**src/rtl/adder_pkg.sv**
```systemverilog
// Shared definitions for the adder stream pipeline: op encoding, parameter limits,
// lane result record and the signed-overflow predicate.
// Latency: n/a (declarations only). Backpressure: n/a.
package adder_pkg;

  // Per-lane operation encoding carried on din_op.
  localparam logic ADD_OP = 1'b0;
  localparam logic SUB_OP = 1'b1;

  // Legal parameter ranges for adder_stream_pipe.
  localparam int W_MIN      = 8;
  localparam int W_MAX      = 128;
  localparam int LANES_MAX  = 8;
  localparam int STAGES_MAX = 4;

  // One lane's result; data is sized for the widest legal lane, narrower lanes
  // occupy the low W bits.
  typedef struct packed {
    logic [W_MAX-1:0] data;
    logic             ovf;
  } lane_res_t;

  // Two's complement overflow: operands' signs are "compatible" for the op
  // (equal for add, different for sub) and the result sign differs from a.
  function automatic logic ovf_detect(input logic op, input logic sign_a,
                                      input logic sign_b, input logic sign_r);
    logic compat;
    compat = (op == SUB_OP) ? (sign_a != sign_b) : (sign_a == sign_b);
    return compat && (sign_r != sign_a);
  endfunction

endpackage

```
**src/rtl/adder_lane.sv**
```systemverilog
// One lane's combinational add/sub with signed overflow detect; optional clamp.
// Latency: 0 cycles (pure combinational). Backpressure: none, no state.
// Ports: a_i/b_i operands, op_i (0 add, 1 sub), res_o result, ovf_o signed overflow.
// Build option: ADDER_STREAM_SAT_EN clamps overflowed results to the signed range.
module adder_lane
  import adder_pkg::*;
#(
  parameter int W = 64
) (
  input  logic [W-1:0] a_i,
  input  logic [W-1:0] b_i,
  input  logic         op_i,
  output logic [W-1:0] res_o,
  output logic         ovf_o
);

  logic [W-1:0] raw;

  always_comb begin
    raw   = (op_i == SUB_OP) ? (a_i - b_i) : (a_i + b_i);
    ovf_o = ovf_detect(op_i, a_i[W-1], b_i[W-1], raw[W-1]);
    res_o = raw;
`ifdef ADDER_STREAM_SAT_EN
    // Overflow can only go away from a's sign, so a's sign picks the rail:
    // negative a means the true result fell below the minimum.
    if (ovf_o) begin
      res_o = a_i[W-1] ? {1'b1, {(W-1){1'b0}}} : {1'b0, {(W-1){1'b1}}};
    end
`endif
  end

endmodule

```
**src/rtl/adder_stream_pipe.sv**
```systemverilog
// LANES-wide add/sub stream through an elastic STAGES-deep valid/ready pipeline.
// Latency: STAGES cycles input transfer to dout_tvalid; 1 beat/cycle throughput.
// Backpressure: combinational ready chain; din_tready falls only when every stage is full and stalled.
// Ports: clk, rst_n (async, active-low); din/din_op/din_tvalid/din_tready input beat;
//        dout/dout_ovf/dout_tvalid/dout_tready output beat. Lane k: a=din[2kW+:W],
//        b=din[(2k+1)W+:W], result dout[kW+:W].
// Build option: ADDER_STREAM_SAT_EN (saturating lanes, see adder_lane).
module adder_stream_pipe
  import adder_pkg::*;
#(
  parameter int W      = 64,
  parameter int LANES  = 2,
  parameter int STAGES = 2
) (
  input  logic                   clk,
  input  logic                   rst_n,
  input  logic [2*W*LANES-1:0]   din,
  input  logic [LANES-1:0]       din_op,
  input  logic                   din_tvalid,
  output logic                   din_tready,
  output logic [W*LANES-1:0]     dout,
  output logic [LANES-1:0]       dout_ovf,
  output logic                   dout_tvalid,
  input  logic                   dout_tready
);

  localparam int DW = W * LANES;

  logic [DW-1:0]    lane_res;
  logic [LANES-1:0] lane_ovf;

  for (genvar k = 0; k < LANES; k++) begin : g_lane
    adder_lane #(.W(W)) u_lane (
      .a_i   (din[2*k*W +: W]),
      .b_i   (din[(2*k+1)*W +: W]),
      .op_i  (din_op[k]),
      .res_o (lane_res[k*W +: W]),
      .ovf_o (lane_ovf[k])
    );
  end

  logic [STAGES-1:0] v_q, v_d, rdy;
  logic [DW-1:0]     d_q [STAGES];
  logic [DW-1:0]     d_d [STAGES];
  logic [LANES-1:0]  f_q [STAGES];
  logic [LANES-1:0]  f_d [STAGES];

  // Ready ripples back from the output: a stage can take a beat if it is empty
  // or its occupant moves on this cycle.
  always_comb begin
    rdy = '0;
    rdy[STAGES-1] = !v_q[STAGES-1] || dout_tready;
    for (int s = STAGES - 2; s >= 0; s--) begin
      rdy[s] = !v_q[s] || rdy[s+1];
    end
  end

  assign din_tready = rdy[0];

  // Empty stages are kept at zero so the outputs read 0 whenever invalid.
  always_comb begin
    v_d = v_q;
    for (int s = 0; s < STAGES; s++) begin
      d_d[s] = d_q[s];
      f_d[s] = f_q[s];
    end

    if (rdy[0]) begin
      v_d[0] = din_tvalid;
      d_d[0] = din_tvalid ? lane_res : '0;
      f_d[0] = din_tvalid ? lane_ovf : '0;
    end

    for (int s = 1; s < STAGES; s++) begin
      if (rdy[s]) begin
        v_d[s] = v_q[s-1];
        d_d[s] = v_q[s-1] ? d_q[s-1] : '0;
        f_d[s] = v_q[s-1] ? f_q[s-1] : '0;
      end
    end
  end

  always_ff @(posedge clk or negedge rst_n) begin
    if (!rst_n) begin
      v_q <= '0;
      for (int s = 0; s < STAGES; s++) begin
        d_q[s] <= '0;
        f_q[s] <= '0;
      end
    end else begin
      v_q <= v_d;
      for (int s = 0; s < STAGES; s++) begin
        d_q[s] <= d_d[s];
        f_q[s] <= f_d[s];
      end
    end
  end

  assign dout        = d_q[STAGES-1];
  assign dout_ovf    = f_q[STAGES-1];
  assign dout_tvalid = v_q[STAGES-1];

endmodule

```
**config.mk**
```make
export PLATFORM = asap7
export DESIGN_NAME = adder_stream_pipe
export DESIGN_NICKNAME = d
export VERILOG_FILES = /design/src/rtl/adder_pkg.sv /design/src/rtl/adder_lane.sv /design/src/rtl/adder_stream_pipe.sv
export SDC_FILE = /design/constraint.sdc
export NUM_CORES = 1
export LEC_CHECK = 0
export BUFFER_PORTS_ARGS = -buffer_cell BUFx2_ASAP7_75t_R
export CORE_AREA = 1 1 28.1 28.3
export CORNER = WC
export CTS_CLUSTER_DIAMETER = 40
export DETAILED_ROUTE_END_ITERATION = 8
export DIE_AREA = 0 0 29.1 29.3
export GPL_TIMING_DRIVEN = 1
export MAX_ROUTING_LAYER = M5
export PLACE_DENSITY = 0.8
export REMOVE_ABC_BUFFERS = 1
export SLEW_MARGIN = 10
export SYNTH_ARGS = -nofsm -noshare
export SYNTH_HDL_FRONTEND = slang
export SYNTH_SLANG_ARGS = --single-unit
```
**constraint.sdc**
```tcl
# times in ps, capacitances in fF
create_clock -name clk -period 2530 [get_ports clk]
set_input_delay 126.5 -clock clk [delete_from_list [all_inputs] [get_ports clk]]
set_output_delay 126.5 -clock clk [all_outputs]
set_load 0.5 [all_outputs]
```
**asap7_excerpts/config.mk**
```make
# From asap7/config.mk (excerpt)
# A value set with ?= is a default, which the design's own settings replace.
export DONT_USE_CELLS          = *x1p*_ASAP7* *xp*_ASAP7*
export DONT_USE_CELLS          += SDF* ICG*
export PLACE_DENSITY ?= 0.60
export MIN_ROUTING_LAYER       ?= M2
export MIN_CLK_ROUTING_LAYER   ?= M4
export MAX_ROUTING_LAYER       ?= M7
```
**asap7_excerpts/tech.lef**
```lef
# From asap7/lef/asap7_tech_1x_201209.lef (excerpt)
LAYER M1
  TYPE ROUTING ;
  DIRECTION VERTICAL ;
  PITCH 0.036 ;
  WIDTH 0.018 ;
END M1
LAYER M2
  TYPE ROUTING ;
  DIRECTION HORIZONTAL ;
  WIDTH 0.018 ;
  PITCH 0.045 0.036 ;
END M2
LAYER M3
  TYPE ROUTING ;
  DIRECTION VERTICAL ;
  PITCH 0.036 ;
  WIDTH 0.018 ;
END M3
LAYER M4
  TYPE ROUTING ;
  DIRECTION HORIZONTAL ;
  PITCH 0.048 ;
  WIDTH 0.024 ;
END M4
LAYER M5
  TYPE ROUTING ;
  DIRECTION VERTICAL ;
  PITCH 0.048 ;
  WIDTH 0.024 ;
END M5
LAYER M6
  TYPE ROUTING ;
  DIRECTION HORIZONTAL ;
  PITCH 0.064 ;
  WIDTH 0.032 ;
END M6
LAYER M7
  TYPE ROUTING ;
  DIRECTION VERTICAL ;
  PITCH 0.064 ;
  WIDTH 0.032 ;
  TYPE ROUTING ;
  DIRECTION VERTICAL ;
END M7
# From asap7/lef/asap7sc7p5t_28_R_1x_220121a.lef (excerpt)
SITE asap7sc7p5t
  CLASS CORE ;
  SIZE 0.054 BY 0.270 ;
END asap7sc7p5t
```
**asap7_excerpts/setRC.tcl**
```tcl
# From asap7/setRC.tcl (excerpt)
# kohm/um and fF/um, for estimates until the routed wires are extracted.
set_layer_rc -layer M2 -resistance 4.62311E-02 -capacitance 1.84542E-01
set_layer_rc -layer M3 -resistance 3.63251E-02 -capacitance 1.53955E-01
set_layer_rc -layer M4 -resistance 2.03083E-02 -capacitance 1.89434E-01
set_layer_rc -layer M5 -resistance 1.93005E-02 -capacitance 1.71593E-01
set_layer_rc -layer M6 -resistance 1.18619E-02 -capacitance 1.76146E-01
set_layer_rc -layer M7 -resistance 1.25311E-02 -capacitance 1.47030E-01
set_wire_rc -signal -resistance 3.23151E-02 -capacitance 1.73323E-01
set_wire_rc -clock -resistance 5.13971E-02 -capacitance 1.44549E-01
```
**asap7_excerpts/cells.lib**
```liberty
/* Parts of the Liberty data used for synthesis and timing (excerpt, values as in the source).
   Cells: for some kinds of gate, the type with the most instances after synthesis (run 1). Some
   cells of the worst setup path after synthesis (run 1) are included. Some of that path's arcs have
   their delay table, in full. The other tables are samples, cut to their first index points. All
   files have the units and conditions of the first. Everything else is left out. */
/* asap7/lib/NLDM/asap7sc7p5t_INVBUF_RVT_SS_nldm_220122.lib.gz */
library (asap7sc7p5t_INVBUF_RVT_SS_nldm_211120) {
  delay_model : table_lookup;
  capacitive_load_unit (1,ff);
  leakage_power_unit : "1pW";
  time_unit : "1ps";
  voltage_unit : "1V";
  nom_temperature : 100;
  nom_voltage : 0.63;
  operating_conditions (PVT_0P63V_100C) {
    process : 1;
    temperature : 100;
    voltage : 0.63;
  }
  lu_table_template (delay_template_7x7_x1) {
    variable_1 : input_net_transition;
    variable_2 : total_output_net_capacitance;
  }
  cell (BUFx2_ASAP7_75t_R) {
    area : 0.0729;
    leakage_power () {
      value : 1885.9;
    }
    pin (Y) {
      direction : output;
      function : "A";
      timing () {
        related_pin : "A";
        timing_sense : positive_unate;
        timing_type : combinational;
        cell_fall (delay_template_7x7_x1) {
          index_1 ("5, 10, 20, 40, 80, 160, 320");
          index_2 ("1.44, 2.88, 5.76, 11.52, 23.04, 46.08, 92.16");
          values ( \
            "27.6902, 32.3373, 40.2369, 54.6986, 82.7959, 138.678, 250.223", \
            "29.3422, 33.9744, 41.8852, 56.3616, 84.4575, 140.361, 251.908", \
            "32.9584, 37.607, 45.5072, 60.0092, 88.1342, 144.035, 255.588", \
            "39.9892, 44.6455, 52.5143, 66.8659, 94.9252, 150.788, 262.339", \
            "51.0861, 56.051, 64.2226, 78.8034, 106.827, 162.144, 273.686", \
            "65.5947, 71.0918, 79.6918, 94.6481, 122.853, 178.479, 288.892", \
            "84.2326, 90.3932, 99.7744, 115.247, 143.56, 199.475, 310.949" \
          );
        }
      }
    }
    pin (A) {
      direction : input;
      capacitance : 0.5065;
    }
  }
  cell (INVx1_ASAP7_75t_R) {
    area : 0.04374;
    leakage_power () {
      value : 707.158;
    }
    pin (Y) {
      direction : output;
      function : "!A";
      timing () {
        related_pin : "A";
        timing_sense : negative_unate;
        timing_type : combinational;
        cell_rise (delay_template_7x7_x1) {
          index_1 ("5, 10, 20, 40, 80, 160, 320");
          index_2 ("0.72, 1.44, 2.88, 5.76, 11.52, 23.04, 46.08");
          values ( \
            "9.93603, 14.6233, 23.8787, 42.3144, 79.1168, 152.711, 299.817", \
            "11.7055, 16.4251, 25.6911, 44.1006, 80.8881, 154.471, 301.598", \
            "15.21, 20.0288, 29.3156, 47.7034, 84.4857, 158.116, 305.027", \
            "20.1677, 26.8262, 36.9058, 55.3468, 92.0173, 165.379, 312.396", \
            "26.7299, 36.0015, 49.924, 70.5385, 107.323, 180.453, 327.172", \
            "35.0102, 47.861, 67.3146, 96.2208, 137.845, 211.234, 357.597", \
            "45.5214, 63.2034, 89.6068, 130.32, 188.379, 272.288, 419.513" \
          );
        }
      }
    }
    pin (A) {
      direction : input;
      capacitance : 0.578766;
    }
  }
}
/* asap7/lib/NLDM/asap7sc7p5t_SEQ_RVT_SS_nldm_220123.lib */
library (asap7sc7p5t_SEQ_RVT_SS_nldm_220123) {
  power_lut_template (passive_power_template_7x1) {
    variable_1 : input_transition_time;
  }
  cell (DFFASRHQNx1_ASAP7_75t_R) {
    area : 0.37908;
    leakage_power () {
      value : 4004.39;
    }
    pin (QN) {
      direction : output;
      function : "IQN";
    }
    pin (CLK) {
      direction : input;
      capacitance : 0.433982;
      internal_power () {
        when : "(!D * !RESETN * !SETN * !QN)";
        rise_power (passive_power_template_7x1) {
          index_1 ("5, 10");
          values ( \
            "0.212268, 0.210696" \
          );
        }
      }
    }
    pin (D) {
      direction : input;
      capacitance : 0.527811;
    }
    pin (RESETN) {
      direction : input;
      capacitance : 0.704025;
    }
    pin (SETN) {
      direction : input;
      capacitance : 1.02641;
    }
    ff (IQN,IQNN) {
      clear : "!SETN";
      clocked_on : "CLK";
      next_state : "!D";
      preset : "!RESETN";
    }
  }
}
/* asap7/lib/NLDM/asap7sc7p5t_SIMPLE_RVT_SS_nldm_211120.lib.gz */
library (asap7sc7p5t_SIMPLE_RVT_SS_nldm_211120) {
  lu_table_template (delay_template_7x7_x1) {
    variable_1 : input_net_transition;
    variable_2 : total_output_net_capacitance;
  }
  cell (AND2x2_ASAP7_75t_R) {
    area : 0.08748;
    leakage_power () {
      value : 2258.46;
    }
    pin (Y) {
      direction : output;
      function : "(A * B)";
    }
    pin (A) {
      direction : input;
      capacitance : 0.447496;
    }
    pin (B) {
      direction : input;
      capacitance : 0.490388;
    }
  }
  cell (OR3x1_ASAP7_75t_R) {
    area : 0.08748;
    pin (Y) {
      direction : output;
      function : "(A) + (B) + (C)";
      timing () {
        related_pin : "C";
        timing_sense : positive_unate;
        timing_type : combinational;
        cell_fall (delay_template_7x7_x1) {
          index_1 ("5, 10, 20, 40, 80, 160, 320");
          index_2 ("0.72, 1.44, 2.88, 5.76, 11.52, 23.04, 46.08");
          values ( \
            "43.1336, 48.6578, 57.6897, 73.1781, 101.795, 157.706, 269.092", \
            "44.2832, 49.8127, 58.8612, 74.3498, 102.966, 158.86, 270.26", \
            "46.2898, 51.8108, 60.8392, 76.32, 104.954, 160.882, 272.265", \
            "49.9615, 55.4759, 64.4735, 79.9924, 108.598, 164.506, 275.89", \
            "55.8616, 61.5917, 70.8082, 86.4769, 115.17, 171.063, 282.463", \
            "63.9555, 70.0792, 79.7669, 95.8531, 124.937, 181.136, 292.48", \
            "75.9836, 82.5547, 92.858, 109.67, 139.301, 195.703, 307.468" \
          );
        }
      }
    }
    pin (A) {
      direction : input;
      capacitance : 0.549179;
    }
    pin (B) {
      direction : input;
      capacitance : 0.510903;
    }
    pin (C) {
      direction : input;
      capacitance : 0.511424;
    }
  }
}
```
Yosys cells after proc, flatten, opt, wreduce, memory -nomap -nowiden --
Index checks and enable logic that the tools add are counted.
Storage, ports and cells: RAM bits 0, bits in latches 0, memories 0, output and inout port bits 132, word-level logic and storage cells 30, ROM bits 0, bits of input ports 262, register bits after elaboration 262
Cells by class: mux-type cells 8, div/mod/pow operators 0, eq/ne operators 6, reductions and logical operators 6, $lt $le $gt $ge 0, multiply operators 0, shift-type cells 0, add/subtract/negate cells 4, bitwise operators 0
Operator list (number):
- 128-bit 2-to-1 mux | 2
- 64-bit adder | 2
- 64-bit 2-to-1 mux | 2
- 64-bit subtractor | 2
- 2-bit 2-to-1 mux | 2
- 1-bit != test | 4
- 1-bit equality test | 2
- 1-bit logical AND | 2
- 1-bit zero test | 2
- 1-bit logical OR | 2
- 1-bit 2-to-1 mux | 2

Depth between registers and ports, before layout --
Gate-level depths: netlist (run 1).
depth in word-level cells 5, mapped depth 19

Modules after synthesis --
Synthesis (run 1) repeated with hierarchy kept, for this count alone.
Unflattened totals: cell total of the unflattened synthesis 3609, area, all modules 456.529 um2
By module, submodules not included:
- adder_lane | area each 129.529 um2, instances 2, cells an instance 1150, sequential area each 0.000 um2
- adder_stream_pipe | area each 197.472 um2, instances 1, cells an instance 1309, sequential area each 99.319 um2

Worst setup path before layout (run 1) --
Ideal clock, no wire load.
path kind input-to-reg, start input din_op[0], end register d_q[190] in the netlist's numbering, path buffers 2, required time 2489.4 ps, path slack 1525.8 ps, data arrival time 963.6 ps, stages 19, cell sequence BUFx2 INVx1 BUFx2 AND3x1 OR2x2 FAx1 AND5x1 OR5x1 MAJx2 AO221x1 AND2x2 OA211x2 OA21x2 OR3x1 AO221x1 AO221x1 AOI211x1 XNOR2x2 OAI22x1
Between the ends: word-level cells in the longest chain between the ends 2
Ends and longest elaborated chain:
- start, declared | line adder_stream_pipe.sv:18 | input logic [LANES-1:0] din_op,
- 64-bit 2-to-1 mux | line adder_lane.sv:20 | raw = (op_i == SUB_OP) ? (a_i - b_i) : (a_i + b_i);
- 128-bit 2-to-1 mux | line adder_stream_pipe.sv:70 | d_d[0] = din_tvalid ? lane_res : '0;
- end signal, assigned by index | line adder_stream_pipe.sv:93 | d_q[s] <= d_d[s];
- end, declared | line adder_stream_pipe.sv:43 | logic [DW-1:0] d_q [STAGES];
No other way between the ends. A chain may end at the register's enable or synchronous reset.

Worst setup path after layout (run 1) --
start input din_op[1], end register d_q[255] in the netlist's numbering
The elaborated chain is that of the path after synthesis.

Cells and area after synthesis (run 1), for the excerpt's cell types --
Instances and area:
- BUFx2 | number 281, area of all instances 20.485 um2
- DFFASRHQNx1 | number 262, area of all instances 99.319 um2
- AND2x2 | number 236, area of all instances 20.645 um2
- INVx1 | number 229, area of all instances 10.016 um2
- OR3x1 | number 218, area of all instances 19.071 um2
- other types (39) | number 1854, area of all instances 229.008 um2
- all cells | number 3080, area of all instances 398.544 um2

Cell delays on the worst setup path before layout (run 1) --
Ideal clock, no wire load.
Launch: path kind input-to-reg, input arrival 126.5 ps
Arcs:
- BUFx2 | timing arc A->Y, transitions fall->fall, slew at the input 0.0 ps, fanout 9, output load 5.83 fF, arc delay 38.8 ps, output arrival 165.3 ps
- INVx1 | timing arc A->Y, transitions fall->rise, slew at the input 35.8 ps, fanout 5, output load 2.52 fF, arc delay 32.9 ps, output arrival 198.1 ps
- BUFx2 | timing arc A->Y, transitions rise->rise, slew at the input 43.8 ps, fanout 10, output load 4.78 fF, arc delay 49.4 ps, output arrival 247.5 ps
- AND3x1 | timing arc C->Y, transitions rise->rise, slew at the input 40.0 ps, fanout 2, output load 1.00 fF, arc delay 43.5 ps, output arrival 291.0 ps
- OR2x2 | timing arc B->Y, transitions rise->rise, slew at the input 24.4 ps, fanout 1, output load 1.39 fF, arc delay 32.3 ps, output arrival 323.3 ps
- FAx1 | timing arc CI->CON, transitions rise->fall, slew at the input 17.1 ps, fanout 4, output load 2.45 fF, arc delay 39.5 ps, output arrival 362.8 ps
- AND5x1 | timing arc D->Y, transitions fall->fall, slew at the input 65.7 ps, fanout 1, output load 0.47 fF, arc delay 52.4 ps, output arrival 415.2 ps
- OR5x1 | timing arc E->Y, transitions fall->fall, slew at the input 12.0 ps, fanout 1, output load 0.88 fF, arc delay 73.8 ps, output arrival 489.0 ps
- MAJx2 | timing arc C->Y, transitions fall->fall, slew at the input 28.0 ps, fanout 3, output load 1.89 fF, arc delay 49.4 ps, output arrival 538.4 ps
- AO221x1 | timing arc B1->Y, transitions fall->fall, slew at the input 21.3 ps, fanout 2, output load 0.94 fF, arc delay 46.8 ps, output arrival 585.2 ps
- AND2x2 | timing arc A->Y, transitions fall->fall, slew at the input 21.5 ps, fanout 2, output load 0.96 fF, arc delay 33.9 ps, output arrival 619.1 ps
- OA211x2 | timing arc A1->Y, transitions fall->fall, slew at the input 13.2 ps, fanout 3, output load 1.54 fF, arc delay 51.1 ps, output arrival 670.2 ps
- OA21x2 | timing arc A2->Y, transitions fall->fall, slew at the input 25.0 ps, fanout 1, output load 0.51 fF, arc delay 38.4 ps, output arrival 708.6 ps
- OR3x1 | timing arc C->Y, transitions fall->fall, slew at the input 13.3 ps, fanout 2, output load 1.26 fF, arc delay 49.1 ps, output arrival 757.6 ps
- AO221x1 | timing arc B1->Y, transitions fall->fall, slew at the input 24.3 ps, fanout 2, output load 1.26 fF, arc delay 50.0 ps, output arrival 807.6 ps
- AO221x1 | timing arc B1->Y, transitions fall->fall, slew at the input 24.6 ps, fanout 2, output load 1.53 fF, arc delay 52.1 ps, output arrival 859.7 ps
- AOI211x1 | timing arc A1->Y, transitions fall->rise, slew at the input 27.3 ps, fanout 1, output load 0.86 fF, arc delay 25.9 ps, output arrival 885.6 ps
- XNOR2x2 | timing arc B->Y, transitions rise->fall, slew at the input 34.0 ps, fanout 1, output load 1.03 fF, arc delay 58.1 ps, output arrival 943.8 ps
- OAI22x1 | timing arc B2->Y, transitions fall->rise, slew at the input 16.9 ps, fanout 1, output load 0.53 fF, arc delay 19.8 ps, output arrival 963.6 ps
At the end point: data arrival time 963.6 ps, required time 2489.4 ps, path slack 1525.8 ps

==> results.md, run 1 <==
* Starting Density at 54.6%
* Total global-route track usage at 17.3%
* Max Fanout on Critical Path at 57
* Most used flip-flop cell after synthesis: DFFASRHQNx1
* Share of cells above drive strength 1 at 41.2%
* Leakage power summed over all cells at 4280 nW
* Number of buffers created by CTS at 17
* Clock slew at the register clock pins of the worst setup and hold paths at 25 ps
* Clock tree root buffer cell: BUFx8
* Area of the mapped netlist at 399 sq um
* Number of buffers inserted by post-CTS setup repair at 0
* Largest net degree at the start of global routing at 92
* Most frequent cells in the layout: BUFx2 (403), DFFASRHQNx1 (262), TIEHIx1 (262), AND2x2 (236), INVx1 (226)
* Count of vias placed by the detailed router at 31262
* Area grow syn2layout at 8.89%
* CP startpoint: din_op[1]
* Vias in the first global route at 27349
* Number of gates resized after CTS at 0
* Wire length of the first global-routing pass at 15000 um
* Leftover overflow at the end of global routing at 0
* Number of clock sinks at 262
* Post-synthesis sequential area ratio at 24.9%
* Number of optimization iterations in the first detailed-route pass at 4
* Crit path capture type: flop
* Detailed-route wire length at 9890 um
* Core footprint at 730 sq um
* Yosys synthesis warning count at 1
* Max_slew headroom at 12.7%
* Required arrival time at the worst endpoint at 2611 ps
* Number of max-slew violations in the final report at 0
* Kind of critical path: in2reg
* Iteration-0 DRC Markers at 847
* Cell count after synthesis at 3080
* Die boundary height at 29.3 um
* Count of final setup violators at 0
* Total Negative Setup Slacks at 0 ps
* Placed cell count at 3715
* Hold violation count in the final report at 0
* Commonest non-fill, non-tap cell in the layout: BUFx2
* Yosys reg bits at 262
* Top-level port count at 394
* Clk Latency, worst-skew pair at 127 ps
* Critical register-to-register path startpoint: v_q[1]$_DFFE_PN0P_
* Maximum clock rate at 929 MHz
* Site Rows at 100
* Slew at the pin closest to its max-slew limit at 279 ps
* R2r worst-path depth at 7
* Die boundary width at 29.1 um
* Maximum buffer depth of the clock tree at 3
* Hold WC Path Type: in2async
* Final #Nets at 3747
* Max capacitance violation total at 0
* HPWL Detailed at 7810 um
* Peak ir drop on the vdd network at 0.661 mV
* Placer Congestion at 0.707
* Total Die Area at 853 sq um
* Type of element launching the critical path: input pin
* Time the final worst path needs with I/O delays and setup at 1076 ps
* Result of the run: complete, no violations
* Final design utilization at 59.4%
* Buffers on Ports at 393
* Number of distinct standard cells referenced by the synthesized netlist at 44
* Non-Filler Instances at 3745
* Setup repair after global routing missed its margin: no
* Antenna viol nets, final at 0
* Final Cycle Share at 42.5%
* Total DRC errors in the routed layout at 0
* Setup slack, reg-to-reg at 1743 ps
* Post-Synthesis Mean Instance Area at 0.129 sq um
* Wirelength per Cell at 2.64 um
* Destination of the worst register-to-register timing path: d_q[128]$_DFFE_PN0P_
* Pwr per Cell Area at 841 nW/um^2
* Asr flop ratio synth at 100%
* Post-CTS Hold Buffers at 0
* Clock tree from TritonCTS: done
* Inserted Diodes at 0
* H-tree level count at 1
* Worst Skew at 13.5 ps
* Per-cell via count in the routed design at 8.35
* Data arrival time of the critical path at 1157 ps
routing by layer:
| layer | vias up | global-route usage [%] | wire length, um |
|---|---|---|---|
| M7 | - | - | 0 |
| M6 | 0 | - | 0 |
| M5 | 0 | 2.62 | 348 |
| M4 | 318 | 4.06 | 1290 |
| M3 | 2251 | 25.6 | 4560 |
| M2 | 17242 | 33.0 | 3690 |
| M1 | 11451 | - | - |
worst max-delay path, stage by stage:
cell and delay, ps:
BUFx2 83, INVx4 117, BUFx3 115, OA211x2 100, OR3x1 47, AO211x2 46, OA211x2 57, OR3x1 61
OA21x2 44, AO21x1 41, AO21x1 36, AO221x1 62, AO21x1 54, AO221x1 63, XNOR2x2 46, OAI22x1 21
metrics by stage:
stage	instance area (sq um)	worst slack, ps	hold slack (ps)	power (mW)
final	434	1454	8.51	0.365
after global routing	434	1432	7.65	0.377
after CTS	434	1473	13.9	0.365
after detailed placement	426	1345	81.3	0.288
after global placement	426	1353	80.5	0.286
after floorplan	388	-832	78.0	0.251
cell type report:
cell class | count | area [sq um]
clock buffers | 22 | 5.82
clock inverters | 8 | 1.85
fillers | 4082 | 296
inverters | 229 | 10.1
multi-input cells | 2295 | 267
flip-flops and latches | 262 | 99.3
well taps | 251 | 7.32
tie cells | 262 | 11.5
repair buffers | 416 | 30.9
power by group:
part | total [mW] | internal, mW | leakage [nW] | switching (mW)
Sequential | 0.110 | 0.0954 | 544 | 0.0144
Clock | 0.0775 | 0.0398 | 143 | 0.0376
Combinational | 0.177 | 0.0891 | 3600 | 0.0844
how the worst max path moves through the flow:
stage | to | cells after the start
global route | d_q[255]$_DFFE_PN0P_ | 16
detailed placement | d_q[255]$_DFFE_PN0P_ | 16
global placement | d_q[255]$_DFFE_PN0P_ | 16
floorplan | d_q[249]$_DFFE_PN0P_ | 6
finish | d_q[255]$_DFFE_PN0P_ | 16
CTS | d_q[255]$_DFFE_PN0P_ | 16
flip-flops by register name, indices dropped and copies added (netlist names):
signal and flops:
f_q 2, v_q 2, d_q 128, dout_ovf 2
dout 128
logic make-up (layout without fill, tap and decap cells):
family / count (synthesis) / count (layout) / synth area share (%)
adders and majority gates: 98 / 98 / 3.26
and+or+nand+nor: 1035 / 1035 / 24.0
AOI/OAI and AO/OA: 815 / 815 / 25.8
xor gates and xnor gates: 347 / 347 / 14.0
other: 1 / 262 / 0.0110
buffers and inverters: 522 / 675 / 8.03
DFF: 262 / 262 / 24.9
synthesized netlist by cell type (23+ instances only):
master	number	area, sq um
BUFx2	281	20.5
DFFASRHQNx1	262	99.3
AND2x2	236	20.6
INVx1	229	10.0
OR3x1	218	19.1
AO21x1	215	18.8
XNOR2x2	208	33.4
OAI21x1	152	17.7
AND3x1	149	13.0
XOR2x2	137	22.0
OAI22x1	115	16.8
OR4x1	107	10.9
MAJx2	96	12.6
OR2x2	90	7.87
NOR2x1	85	7.44
OA21x2	69	7.04
OA211x2	64	7.46
AND4x1	46	4.69
AO221x1	43	6.27
OA31x2	36	7.87
NAND2x1	35	3.06
OR5x1	30	3.50
AO31x2	23	5.37
(Power assumes the default switching activity.)
==> run 2: changes to the inputs <==
CORE_AREA = 1 1 28.3 28.5   (was 1 1 28.1 28.3)
DIE_AREA = 0 0 29.3 29.5   (was 0 0 29.1 29.3)
PLACE_DENSITY = 0.82   (was 0.8)
clock period = 890 ps   (was 2530 ps; I/O delays follow)
==> run 2 against run 1 <==
Clock power increased to 3.0 times the previous value. Sequential power grew to 2.8 times the previous value. Routed wire length up 2.2%. Design area is 4.1% higher. Worst setup slack got worse by 1400 ps. Utilization grew 1.3 points. Largest cell class unchanged. Highest routed layer unchanged.
==> results.md, run 2 (same netlist as run 1, synthesis figures left out) <==
* Buffers on Ports at 393 (unchanged)
* Die boundary height at 29.5 um (was 29.3 um)
* Data arrival time of the critical path at 882 ps (was 1157 ps)
* Critical path's largest stage delay at 87 ps (was 117 ps)
* CP max stage cell: OR5x1 (was INVx4)
* Number of max-slew violations in the final report at 0 (unchanged)
* Routed M4 length at 1360 um (was 1290 um)
* Total global-route track usage at 17.6% (was 17.3%)
* Pwr per Cell Area at 2370 nW/um^2 (was 841 nW/um^2)
* Setup repair after global routing missed its margin: no (unchanged)
* Iteration-0 DRC Markers at 872 (was 847)
* Hold violation count in the final report at 0 (unchanged)
* Maximum buffer depth of the clock tree at 3 (unchanged)
* Wire length of the first global-routing pass at 15300 um (was 15000 um)
* Proportion of power drawn by flip-flops and latches at 29.2% (was 30.2%)
* Clock slew at the register clock pins of the worst setup and hold paths at 27 ps (was 25 ps)
* Wirelength per Cell at 2.55 um (was 2.64 um)
* Final #Nets at 3967 (was 3747)
* Number of buffers created by CTS at 18 (was 17)
* Top-level port count at 394 (unchanged)
* Placer Congestion at 0.707 (about the same)
* Number of optimization iterations in the first detailed-route pass at 4 (unchanged)
* Share of total power consumed by net switching at 37.4% (about the same)
* H-tree level count at 1 (unchanged)
* Buffer and inverter count on the worst path at 2 (was 3)
* Most repeated library cell on the critical path: AO221x1 (was AO21x1)
* Leakage power summed over all cells at 4580 nW (was 4280 nW)
* Most frequent cells in the layout: BUFx2 (594), DFFASRHQNx1 (262), TIEHIx1 (262), AND2x2 (236), INVx1 (226) (was BUFx2 (403), DFFASRHQNx1 (262), TIEHIx1 (262), AND2x2 (236), INVx1 (226))
* Share of total power in combinational logic at 48.7% (was 48.5%)
* Hold slack final at 7.01 ps (was 8.51 ps)
* Placement-stage cell area at 441 sq um (was 426 sq um)
* CP Cell Sequence: BUFx2 -> OR5x1 -> OR4x1 -> BUFx3 -> OA21x2 -> XNOR2x2 -> XOR2x2 -> AND3x1 -> AND2x2 -> AO221x1 -> AO21x1 -> AO221x1 -> AO21x1 -> AO221x1 -> XNOR2x2 -> OAI22x1 (was BUFx2 -> INVx4 -> BUFx3 -> OA211x2 -> OR3x1 -> AO211x2 -> OA211x2 -> OR3x1 -> OA21x2 -> AO21x1 -> AO21x1 -> AO221x1 -> AO21x1 -> AO221x1 -> XNOR2x2 -> OAI22x1)
* Clk Latency, worst-skew pair at 126 ps (was 127 ps)
* Largest net degree at the start of global routing at 90 (was 92)
* Vias in the first global route at 28286 (was 27349)
* Count of vias placed by the detailed router at 32023 (was 31262)
* Antenna viol nets, final at 0 (unchanged)
* Routed M2 length at 3700 um (was 3690 um)
* # fillers at 3984 (was 4082)
* Total DRC errors in the routed layout at 0 (unchanged)
* Maximum clock rate at 1240 MHz
* Time the final worst path needs with I/O delays and setup at 804 ps
* Post-route design area at 452 sq um (was 434 sq um)
* Power spent charging and discharging nets at 0.400 mW (was 0.136 mW)
* Per-cell via count in the routed design at 8.07 (was 8.35)
* Slew at the pin closest to its max-slew limit at 261 ps (was 279 ps)
* Site Rows at 101 (was 100)
* Hold WC Path Type: in2reg (was in2async)
* Count of final setup violators at 0 (unchanged)
* Type of element launching the critical path: input pin (unchanged)
* Share of cells above drive strength 1 at 44.6% (was 41.2%)
* Total Die Area at 864 sq um (was 853 sq um)
* Required arrival time at the worst endpoint at 969 ps (was 2611 ps)
* Kind of critical path: in2reg (unchanged)
* Leftover overflow at the end of global routing at 0 (unchanged)
* Peak ir drop on the vdd network at 1.85 mV (was 0.661 mV)
* Worst Skew at 10.3 ps (was 13.5 ps)
* Part of the power in the clock network at 22.1% (was 21.2%)
* Commonest non-fill, non-tap cell in the layout: BUFx2 (unchanged)
* Max_slew headroom at 18.5% (was 12.7%)
* HPWL Detailed at 8060 um (was 7810 um)
* Clock tree root buffer cell: BUFx8 (unchanged)
* Max capacitance violation total at 0 (unchanged)
* Core footprint at 744 sq um (was 730 sq um)
* Starting Density at 53.6% (was 54.6%)
* Crit path capture type: flop (unchanged)
* Inserted Diodes at 0 (unchanged)
* Min setup slack post-route at 86.4 ps (was 1454 ps)
* Result of the run: complete, no violations (unchanged)
* Kind of cell with the highest combined delay on the critical path: compound AO/OA/AOI/OAI gates (unchanged)
* Die boundary width at 29.3 um (was 29.1 um)
* Internal cell power at 0.665 mW (was 0.224 mW)
* Detailed-route wire length at 10100 um (was 9890 um)
* M3 wirelength from detailed routing at 4690 um (was 4560 um)
* Max Fanout on Critical Path at 9 (was 57)
* Number of clock sinks at 262 (unchanged)
* Final Cycle Share at 90.3%
* Clock tree from TritonCTS: done (unchanged)
* Placement-stage worst setup slack at -15.2 ps (was 1345 ps)
* Area grow syn2layout at 13.3% (was 8.89%)
[run 2: cell count changes in the layout (fill, tap and decap cells not counted), moves of 2 or more]
cell,before,now
BUFx10,1,3
BUFx16f,14,16
BUFx2,403,594
BUFx3,4,18
BUFx6f,1,13
BUFx8,7,5
INVx8,2,0
[run 2: tightest hold or removal path: cells and delay by family]
kind,cells,cell delay [ps]
AO/OA/AOI/OAI,1,12
XOR/XNOR,2,74
buffers and inverters,1,28
[run 2: stage by stage]
step | util, % | setup TNS (ps) | cells | power (mW)
after floorplan | - | -291650 | 3048 | 0.706
after global placement | 59.4 | -26.3 | 3909 | 0.826
after detailed placement | 59.4 | -74.7 | 3909 | 0.830
after CTS | 60.7 | 0 | 3967 | 1.07
after global routing | 60.7 | 0 | 3967 | 1.11
final | 60.7 | 0 | 3967 | 1.07
[run 2: routing by layer]
metal / vias up / part of all wire (%) / track usage (%)
M1: 11891 / - / -
M2: 17546 / 37 / 32.8
M3: 2287 / 46 / 26.2
M4: 299 / 13 / 4.47
M5: 0 / 3.5 / 2.75
M6: 0 / 0 / -
M7: - / 0 / -
[run 2: final cells by class]
cell class	count	area, sq um	share of cell area [%]
clock buffers	22	6.27	1.39
well taps	253	7.38	1.63
inverters	229	10.1	2.24
flip-flops and latches	262	99.3	22.0
tie cells	262	11.5	2.54
repair buffers	635	48.1	10.6
multi-input cells	2295	267	59.1
clock inverters	9	1.95	0.432
[run 2: path summary, 6_finish.rpt]
check	start	endpoint	slack, ps	depth (start not counted)
max in group asynchronous	rst_n	d_q[168]$_DFFE_PN0P_	768	4
worst max register to register	v_q[1]$_DFFE_PN0P_	d_q[249]$_DFFE_PN0P_	345	8
min in group asynchronous	rst_n	d_q[130]$_DFFE_PN0P_	7	4
worst max-delay path	din[194]	d_q[255]$_DFFE_PN0P_	86	16
worst min register to register	dout[54]$_DFFE_PN0P_	dout[54]$_DFFE_PN0P_	81	1
worst min-delay path	din[10]	d_q[138]$_DFFE_PN0P_	7	4
[run 2: power groups by stage]
stage / clock network [mW] / logic (mW) / registers, mW
6_report: 0.236 / 0.520 / 0.312
5_1_grt: 0.248 / 0.542 / 0.315
4_1_cts: 0.238 / 0.518 / 0.312
3_5_place_dp: 0 / 0.514 / 0.316
3_3_place_gp: 0 / 0.510 / 0.315
2_1_floorplan: 0 / 0.396 / 0.310
[run 2: timing repair]
item,4_1_cts,5_1_grt
hold buffers,27,0
setup buffers,0,0
setup endpoints to repair,0,0
endpoints found under the hold margin,85,0
